[src/rtl/gray_tracker.sv]
// gray_tracker: downstream monitor for a 3-bit Gray-code counter.
// Decodes, extends with a wrap count, pulses on advances, latches faults.
module gray_tracker #(
  parameter int WRAP_W = 8
) (
  input  logic              Clk,
  input  logic              Reset,
  input  logic [2:0]        Gray,
  input  logic              Overflow,
  output logic [2:0]        Bin,
  output logic [WRAP_W-1:0] Wraps,
  output logic [WRAP_W+2:0] Pos,
  output logic              Step,
  output logic              Wrap,
  output logic              Err,
  output logic [1:0]        ErrCode
);

  typedef enum logic [1:0] {
    SYNC  = 2'd0,
    TRACK = 2'd1,
    FAULT = 2'd2
  } state_t;

  localparam logic [1:0] CODE_NONE = 2'b00;
  localparam logic [1:0] CODE_ILL  = 2'b01;
  localparam logic [1:0] CODE_OVF  = 2'b10;

  function automatic logic [2:0] f_decode(input logic [2:0] g);
    logic [2:0] b;
    b[2] = g[2];
    b[1] = g[2] ^ g[1];
    b[0] = b[1] ^ g[0];
    return b;
  endfunction

  // Architectural state
  state_t            r_state;
  logic [2:0]        r_prev;
  logic              r_ovf_prev;
  logic [2:0]        r_bin;
  logic [WRAP_W-1:0] r_wraps;
  logic              r_step;
  logic              r_wrap;
  logic              r_err;
  logic [1:0]        r_code;

  // Next-state values
  state_t            w_state_nx;
  logic [2:0]        w_prev_nx;
  logic              w_ovf_nx;
  logic [2:0]        w_bin_nx;
  logic [WRAP_W-1:0] w_wraps_nx;
  logic              w_step_nx;
  logic              w_wrap_nx;
  logic              w_err_nx;
  logic [1:0]        w_code_nx;

  // Transition classification
  logic [2:0] w_dec;
  logic [2:0] w_prev_bin;
  logic [2:0] w_succ_bin;
  logic       w_same;
  logic       w_succ;
  logic       w_is_wrap;
  logic       w_illegal;
  logic       w_ovf_bad;

  // Classify the sampled Gray value against the last accepted one
  always_comb begin
    w_dec      = f_decode(Gray);
    w_prev_bin = f_decode(r_prev);
    w_succ_bin = w_prev_bin + 3'd1;
    w_same     = (Gray == r_prev);
    w_succ     = (w_dec == w_succ_bin);
    w_is_wrap  = w_succ && (r_prev == 3'b100);
    w_illegal  = !w_same && !w_succ;
    // A wrap must coincide with the sticky flag; otherwise it must not move
    if (w_is_wrap) begin
      w_ovf_bad = !Overflow;
    end else begin
      w_ovf_bad = (Overflow != r_ovf_prev);
    end
  end

  // Next-state and next-output logic for the tracker FSM
  always_comb begin
    w_state_nx = r_state;
    w_prev_nx  = r_prev;
    w_ovf_nx   = r_ovf_prev;
    w_bin_nx   = r_bin;
    w_wraps_nx = r_wraps;
    w_step_nx  = 1'b0;
    w_wrap_nx  = 1'b0;
    w_err_nx   = r_err;
    w_code_nx  = r_code;
    unique case (r_state)
      SYNC: begin
        w_prev_nx  = Gray;
        w_bin_nx   = w_dec;
        w_ovf_nx   = Overflow;
        w_state_nx = TRACK;
      end
      TRACK: begin
        if (w_illegal) begin
          w_err_nx   = 1'b1;
          w_code_nx  = CODE_ILL;
          w_state_nx = FAULT;
        end else if (w_ovf_bad) begin
          w_err_nx   = 1'b1;
          w_code_nx  = CODE_OVF;
          w_state_nx = FAULT;
        end else begin
          w_ovf_nx = Overflow;
          if (!w_same) begin
            w_prev_nx = Gray;
            w_bin_nx  = w_dec;
            w_step_nx = 1'b1;
            if (w_is_wrap) begin
              w_wrap_nx  = 1'b1;
              w_wraps_nx = r_wraps + 1'b1;
            end
          end
        end
      end
      FAULT: begin
        w_state_nx = FAULT;
      end
      default: begin
        w_state_nx = SYNC;
        w_code_nx  = CODE_NONE;
      end
    endcase
  end

  // State and output registers with synchronous reset
  always_ff @(posedge Clk) begin
    if (Reset) begin
      r_state    <= SYNC;
      r_prev     <= 3'b000;
      r_ovf_prev <= 1'b0;
      r_bin      <= 3'b000;
      r_wraps    <= '0;
      r_step     <= 1'b0;
      r_wrap     <= 1'b0;
      r_err      <= 1'b0;
      r_code     <= CODE_NONE;
    end else begin
      r_state    <= w_state_nx;
      r_prev     <= w_prev_nx;
      r_ovf_prev <= w_ovf_nx;
      r_bin      <= w_bin_nx;
      r_wraps    <= w_wraps_nx;
      r_step     <= w_step_nx;
      r_wrap     <= w_wrap_nx;
      r_err      <= w_err_nx;
      r_code     <= w_code_nx;
    end
  end

  assign Bin     = r_bin;
  assign Wraps   = r_wraps;
  assign Pos     = {r_wraps, r_bin};
  assign Step    = r_step;
  assign Wrap    = r_wrap;
  assign Err     = r_err;
  assign ErrCode = r_code;

endmodule

[config.mk]
export PLATFORM = asap7
export DESIGN_NAME = gray_tracker
export DESIGN_NICKNAME = d
export VERILOG_FILES = /design/src/rtl/gray_tracker.sv
export SDC_FILE = /design/constraint.sdc
export NUM_CORES = 1
export LEC_CHECK = 0
export ABC_AREA = 1
export BUFFER_PORTS_ARGS = -buffer_cell BUFx4_ASAP7_75t_R
export CAP_MARGIN = 20
export CORE_MARGIN = 1
export CORE_UTILIZATION = 50
export CORNER = BC
export DETAILED_ROUTE_END_ITERATION = 10
export PLACE_DENSITY = 0.74
export SYNTH_ARGS = -nofsm -noshare
export SYNTH_HDL_FRONTEND = slang
export SYNTH_SLANG_ARGS = --single-unit
[constraint.sdc]
# times in ps, capacitances in fF
create_clock -name Clk -period 264 [get_ports Clk]
set_input_delay 52.8 -clock Clk [delete_from_list [all_inputs] [get_ports Clk]]
set_output_delay 52.8 -clock Clk [all_outputs]
set_load 0.5 [all_outputs]
==> metrics, run 1 <==
status=finished, final reports clean; dpl cells=252; Net Switching=155.1 µW; n_diodes=0; CP startpoint=Bin[2]; # hold bufs at CTS=0; first-pass GRT wire length=620 µm; shortest period the worst path allows=238.6 ps; Max Buffers Root-to-Sink=2; fmax=4190 MHz; ANT nets after route=0; via/cell ratio=5.691; vias in the first global route=1495; postcts setup bufs=0; Yosys reg bits=21; Core Area=42.69 µm²; Power per Cell Area=16490 nW/µm²; min-delay src=Reset; clock skew=3.228 ps; syn nets=188; total CTS buffers=3; initial drt markers=28; M3 Usage GRT=0.1216; crit path buf inv count=2; WL M2=147 µm; All-Layer GR Usage=0.06319; GR Util M4=0.02450; WL final=361 µm; final net count=215; die height=8.633 µm; M4 wire length=25 µm; M2 Use GR=0.1351; Clock Power Share=0.248; fin. max-slew vios=0; Clock Tree Root=BUFx2; CTS tree=built; Worst path max stage delay=56 ps; Max-Cap Viols=0; port buffer count=32; Synth async-reset ratio=0; Most Used Layer, Global Route=M2; crit path max-delay cell type=DFFHQNx1; Worst Tran Pin Value=51.41 ps; CP Data Arrival Time=265 ps; peak supply drop=4897 µV; Setup crit end kind=flop; sw frac=0.3537; largest net degree at the start of global routing=16; crit-path max FO=6; Die Area=74.53 µm²; mapped cell area=22.00 µm²; I/O pins=33; Slew Limit Headroom=0.8393; clock sinks=21; crit-path cells=INVx2 -> NOR2x1 -> OAI21x1 -> NAND2x1 -> NOR2x1 -> OAI21x1 -> NAND2x2 -> NAND2x2 -> INVx3 -> AND3x1 -> NAND2x1 -> AOI21x1; final setup fails=0; Worst R2R Start=Bin[2]; DR DRC count=0; via count=1457; share of cells above drive strength 1=0.3606; most frequent cells in the layout=BUFx4, INVx1, NAND2x1; Gate power share=0.418; critical path required time=291 ps; top_reg_cell synth=DFFHQNx1; Die Wd=8.633 µm; Worst-Skew Late Latency=37 ps; post-layout util=0.6230; Area Overhead vs Synth=20.88%; post-DP HPWL=304.3 µm; H-tree depth=1; Pint=283.5 µW; Ys Warns=1; Rows=24; Clk pin slew, worst setup/hold paths=30 ps; routed length per instance=1.410 µm; post-synthesis cell count=182; final hold vios=0; synth unique cells=26; commonest non-fill, non-tap cell in the layout=BUFx4; RSZ-0062 raised after global routing=no; Pre-antenna DRT Iters=2; Flop pwr share=0.334; Hold WC Path Type=input port to flop; Top Family by Delay on Critical Path=simple AND/OR/NAND/NOR gates; CP startpoint kind=flop; Avg Inst Size Synth=0.1209 µm²; M3 WL=172 µm; final worst-path cycle share=0.9039; post_cts resized=0; Post-Layout Cell Count=256; GPL Wtd Cong=0.5127; Crit Path Class=flop to flop; Static Leakage=17.59 nW; Initial Util=0.5154; sequential-to-total area share from yosys stat=0.2783; Congestion Overflow GR=0
[final cells by class]
cell class                      count  area [µm²]
Timing Repair Buffer               38       3.791
Clock buffer                        4      0.6561
Fill cell                         227       16.10
Sequential cell                    21       6.124
Multi-Input combinational cell    115       13.25
Inverter                           30       1.371
Tap cell                           48       1.400
[final timing paths]
check	endpoint	slack, ps	depth (start not counted)
worst max-delay path	Wraps[6]	25	12
worst min-delay path	ErrCode[1]	35	2
worst max register to register	Wraps[6]	25	12
worst min register to register	Err	38	1
[routing by layer]
layer  vias to the layer above  share of wire
M1                         605              -
M2                         776           0.41
M3                          56           0.48
M4                          20          0.069
M5                           0          0.044
M6                           0              0
M7                           -              0
[cell families (layout without fill, tap and decap cells)]
logic type / count (synthesis) / count (layout) / share of synthesized area
AOI/OAI and AO/OA: 36 / 36 / 0.1869
xor gates and xnor gates: 15 / 15 / 0.1100
buffers and inverters: 46 / 72 / 0.1193
DFF: 21 / 21 / 0.2783
and+or+nand+nor: 64 / 64 / 0.3055
[Yosys cell counts (2+ instances only)]
cell,number,area share
AND3x1,5,0.020
NAND2x1,22,0.087
OR4x1,2,0.0093
INVx2,2,0.0053
AO21x1,4,0.016
OAI21x1,14,0.074
DFFHQNx1,21,0.28
XNOR2x2,3,0.022
XOR2x2,11,0.080
INVx1,27,0.054
NAND3x1,8,0.058
BUFx2,14,0.046
OA21x2,2,0.0093
AOI21x1,15,0.080
AND2x2,4,0.016
NAND2x2,6,0.040
NOR2x1,13,0.052
[power by group through the flow]
| stage | clock network, mW | registers (mW) | logic (mW) |
|---|---|---|---|
| after global placement | 0 | 0.151 | 0.183 |
| after global routing | 0.113 | 0.147 | 0.192 |
| after floorplan | 0 | 0.151 | 0.154 |
| after CTS | 0.110 | 0.146 | 0.185 |
| after detailed placement | 0 | 0.151 | 0.185 |
| final | 0.109 | 0.146 | 0.184 |
[registers in the layout (all words and copies together) (netlist names)]
name,flops
ErrCode,2
Step,1
Bin,3
Wrap,1
Wraps,8
Err,1
r_ovf_prev,1
r_prev,2
r_state,2
[stage by stage]
step	instance area (µm²)	total power, mW	TNS [ps]	setup WS, ps	hold slack (ps)
2_1_floorplan	22.00	0.3051	0	10.45	35.12
3_3_place_gp	25.94	0.3337	0	0.7249	36.25
3_5_place_dp	25.94	0.3361	-2.321	-2.321	36.30
4_1_cts	26.59	0.4414	0	24.57	34.84
5_1_grt	26.59	0.4524	0	14.65	33.69
6_report	26.59	0.4386	0	25.36	35.09
No activity file was read; power rests on OpenSTA's default activity.
==> inputs of run 2 (changes only) <==
- CORE_UTILIZATION: 50 -> 56
- PLACE_DENSITY: 0.74 -> 0.82
==> run 2 against run 1 <==
Compared with the run above:
- combinational power barely moved
- worst setup slack lost 5.1 ps
- wire length shrank 3.3%
- clock power hardly changed
- critical path type unchanged
==> metrics, run 2 (synthesis results as in run 1) <==
status=finished, final reports clean; fin. max-slew vios=0; PnR worst setup slack=20.29 ps; Hold Path Depth=2; Initial Util=0.5964; Slew Limit Headroom=0.8381; port buffer count=32; I/O pins=33; Clk pin slew, worst setup/hold paths=30 ps; fmax=4103 MHz; postcts setup bufs=0; routed length per instance=1.385 µm; post_cts resized=0; WL final=349 µm; via count=1430; final worst-path cycle share=0.9232; Power per Cell Area=16550 nW/µm²; vias in the first global route=1448; clock skew=2.984 ps; first-pass GRT wire length=608 µm; Congestion Overflow GR=0; Fillers=200; pre-CTS WS=-0.02381 ps; H-tree depth=1; worst reg-to-reg path cell count=12; shortest period the worst path allows=243.7 ps; Core Area=36.89 µm²; critical path required time=290 ps; Worst-Skew Late Latency=36 ps; total CTS buffers=3; largest net degree at the start of global routing=16; peak supply drop=6204 µV; Die Wd=8.268 µm; All-Layer GR Usage=0.06942; post-DP HPWL=289.5 µm; # hold bufs at CTS=0; crit-path max FO=6; ANT nets after route=0; final setup fails=0; Post-Layout Cell Count=252; Total Power=438.1 µW; final hold vios=0; via/cell ratio=5.675; Pre-antenna DRT Iters=2; initial drt markers=21; RSZ-0062 raised after global routing=no; CP Data Arrival Time=270 ps; dpl cells=248; share of cells above drive strength 1=0.3606; Largest register FFs=8; Setup crit end kind=flop; Clock Tree Root=BUFx2; die height=8.268 µm; final net count=215; Rows=22; n_diodes=0; CTS tree=built; DR DRC count=0; most frequent cells in the layout=BUFx4, INVx1, NAND2x1; R2R setup slack=20 ps; Max Buffers Root-to-Sink=2; Worst Tran Pin Value=51.79 ps; CP startpoint kind=flop; Static Leakage=17.59 nW; Area Overhead vs Synth=20.35%; commonest non-fill, non-tap cell in the layout=BUFx4; GPL Wtd Cong=0.4852; Max-Cap Viols=0; clock sinks=21; Hold WC Path Type=input port to flop; Die Area=68.36 µm²; Crit Path Class=flop to flop
-- run 2: cell counts in the layout (fill, tap and decap cells not counted) --
No cell type changed its count.
-- run 2: per-stage QoR --
step | setup TNS [ps] | cell area, µm² | hold WS (ps) | utilization
after global routing | 0 | 26.48 | 34.40 | 0.7178
after global placement | 0 | 25.82 | 35.94 | 0.7000
after floorplan | 0 | 22.00 | 35.12 | -
after detailed placement | -0.02381 | 25.82 | 36.50 | 0.7000
after CTS | 0 | 26.48 | 35.25 | 0.7178
final | 0 | 26.48 | 34.53 | 0.7178
-- run 2: path summary, 6_finish.rpt --
| check | startpoint | to |
|---|---|---|
| hold reg to reg | Wraps[2] | Wraps[2] |
| hold / removal | Reset | Err |
| setup / recovery | Bin[2] | Wraps[5] |
| setup reg to reg | Bin[2] | Wraps[5] |
-- run 2: routing by layer --
metal	global-route usage	vias up	routed length, µm
M1	-	605	-
M2	0.1583	744	142
M3	0.1285	60	164
M4	0.02396	21	25
M5	0.02899	0	17
M6	0	0	0
M7	0	-	0
-- run 2: area by class of cell --
class | instances | area [µm²] | share of cell area
clock buffers | 4 | 0.6561 | 0.02478
inverters | 30 | 1.371 | 0.05176
multi-input cells | 115 | 13.25 | 0.5005
flip-flops and latches | 21 | 6.124 | 0.2313
well taps | 44 | 1.283 | 0.04846
repair buffers | 38 | 3.791 | 0.1432
-- run 2: power by group --
part / total, mW / switching [mW] / internal (mW)
Clock: 0.108 / 0.0420 / 0.0659
Sequential: 0.146 / 0.00933 / 0.137
Combinational: 0.184 / 0.103 / 0.0804
Total: 0.438 / 0.155 / 0.283
-- run 2: worst max-delay path, stage by stage, from the launching register on --
cell      delay [ps]
DFFHQNx1          56
INVx2             21
NOR2x1            16
OAI21x1           12
NAND2x1            9
NOR2x1            10
OAI21x1           16
NAND2x2           15
NAND2x2           13
INVx3             10
AND3x1            31
NAND2x1           11
AOI21x1            9
==> inputs of run 3 (changes only) <==
- RECOVER_POWER: default -> 25
- REMOVE_ABC_BUFFERS: default -> 1
==> run 3 against run 2 <==
Compared with the run above:
- clock skew about the same
- count of clock-buffer cells in the layout unchanged
- wire length down 2.9%
- worst setup slack better by 3.5 ps
- worst hold slack better by 2.3 ps
- largest cell class unchanged
==> metrics, run 3 (synthesis results as in run 1) <==
GPL Wtd Cong=0.5211; Setup crit end kind=flop; WL M2=143 µm; final hold vios=0; via/cell ratio=5.774; die height=8.268 µm; Slew Limit Headroom=0.8424; postcts setup bufs=0; n_diodes=0; worst reg-to-reg path cell count=12; clock sinks=21; Power per Cell Area=15590 nW/µm²; post-layout instance area=26.27 µm²; sw frac=0.3688; final setup fails=0; M4 wire length=24 µm; area of the multi-input gates=13.25 µm²; register area=6.124 µm²; status=finished, final reports clean; RSZ-0062 raised after global routing=no; All-Layer GR Usage=0.06585; fmax=4163 MHz; Initial Util=0.5964; DR DRC count=0; WL final=339 µm; Largest register FFs=8; Post-Layout Cell Count=252; Crit Path Class=flop to flop; Worst Tran Pin Value=50.42 ps; share of cells above drive strength 1=0.3606; Worst-Skew Late Latency=35 ps; CP startpoint kind=flop; Flop pwr share=0.357; highest routed layer=M5; Hold WC Path Type=flop to flop; Clock Power Share=0.195; Die Wd=8.268 µm; H-tree depth=1; fin. max-slew vios=0; Max Buffers Root-to-Sink=2; # hold bufs at CTS=0; final worst-path cycle share=0.9098; post-DP HPWL=297.8 µm; M3 WL=152 µm; Post-DP Area=25.82 µm²; final net count=215; crit-path max FO=6; Net Switching=151.1 µW; Area Overhead vs Synth=19.42%; first-pass GRT wire length=582 µm; routed length per instance=1.345 µm; total CTS buffers=3; initial drt markers=9; CP Data Arrival Time=265 ps; vias in the first global route=1384; via count=1455; largest net degree at the start of global routing=16; Fillers=214; dpl cells=248; commonest non-fill, non-tap cell in the layout=BUFx4; I/O pins=33; Core Area=36.89 µm²; Pre-antenna DRT Iters=3; Congestion Overflow GR=0; Max-Cap Viols=0; Clk pin slew, worst setup/hold paths=27 ps; Hold Path Depth=1; critical path required time=289 ps; Die Area=68.36 µm²; most frequent cells in the layout=BUFx4, INVx1, NAND2x1; shortest period the worst path allows=240.2 ps; Static Leakage=17.36 nW; CTS tree=built; Pint=258.6 µW; post_cts resized=0; post-layout util=0.7123; Clock Tree Root=BUFx2; Rows=22; Gate power share=0.448; clock skew=3.002 ps; port buffer count=32; ANT nets after route=0; Total Power=409.7 µW; peak supply drop=5397 µV
## run 3: changes by cell type in the layout (fill, tap and decap cells not counted)
cell    delta
BUFx24     -1
BUFx12     +1
## run 3: path summary, 6_finish.rpt
path / from / to / slack, ps
worst max-delay path: Bin[2] / Wraps[4] / 24
worst min-delay path: Wraps[2] / Wraps[2] / 37
worst max register to register: Bin[2] / Wraps[4] / 24
worst min register to register: Wraps[2] / Wraps[2] / 37
## run 3: through the flow
stage	hold WS [ps]	setup WS (ps)	setup TNS [ps]
final	36.82	23.80	0
after CTS	36.44	24.21	0
after global placement	36.11	3.832	0
after detailed placement	36.47	-0.9664	-0.9664
after floorplan	34.96	22.57	0
after global routing	36.68	13.95	0
## run 3: layer usage
layer / GRT usage / up-vias
M1: - / 605
M2: 0.1526 / 766
M3: 0.1182 / 61
M4: 0.01658 / 23
M5: 0.03608 / 0
M6: 0 / 0
M7: 0 / -
## run 3: cell type report
cell class / count / share of cell area
repair buffers: 38 / 0.1443
inverters: 30 / 0.05216
well taps: 44 / 0.04883
multi-input cells: 115 / 0.5044
flip-flops and latches: 21 / 0.2331
clock buffers: 4 / 0.01720
## run 3: power by group through the flow
| stage | registers [mW] | clock network [mW] | logic (mW) |
|---|---|---|---|
| final | 0.146 | 0.0797 | 0.184 |
| after global placement | 0.151 | 0 | 0.182 |
| after global routing | 0.147 | 0.0849 | 0.191 |
| after CTS | 0.146 | 0.0812 | 0.185 |
| after detailed placement | 0.151 | 0 | 0.185 |
| after floorplan | 0.153 | 0 | 0.143 |
## run 3: critical path: stages (launching register included)
cell	delay [ps]
DFFHQNx1	55
INVx2	21
NOR2x1	15
OAI21x1	12
NAND2x1	8
NOR2x1	10
OAI21x1	17
NAND2x2	15
NAND2x2	13
INVx3	10
AND3x1	31
NAND2x1	12
AOI21x1	9
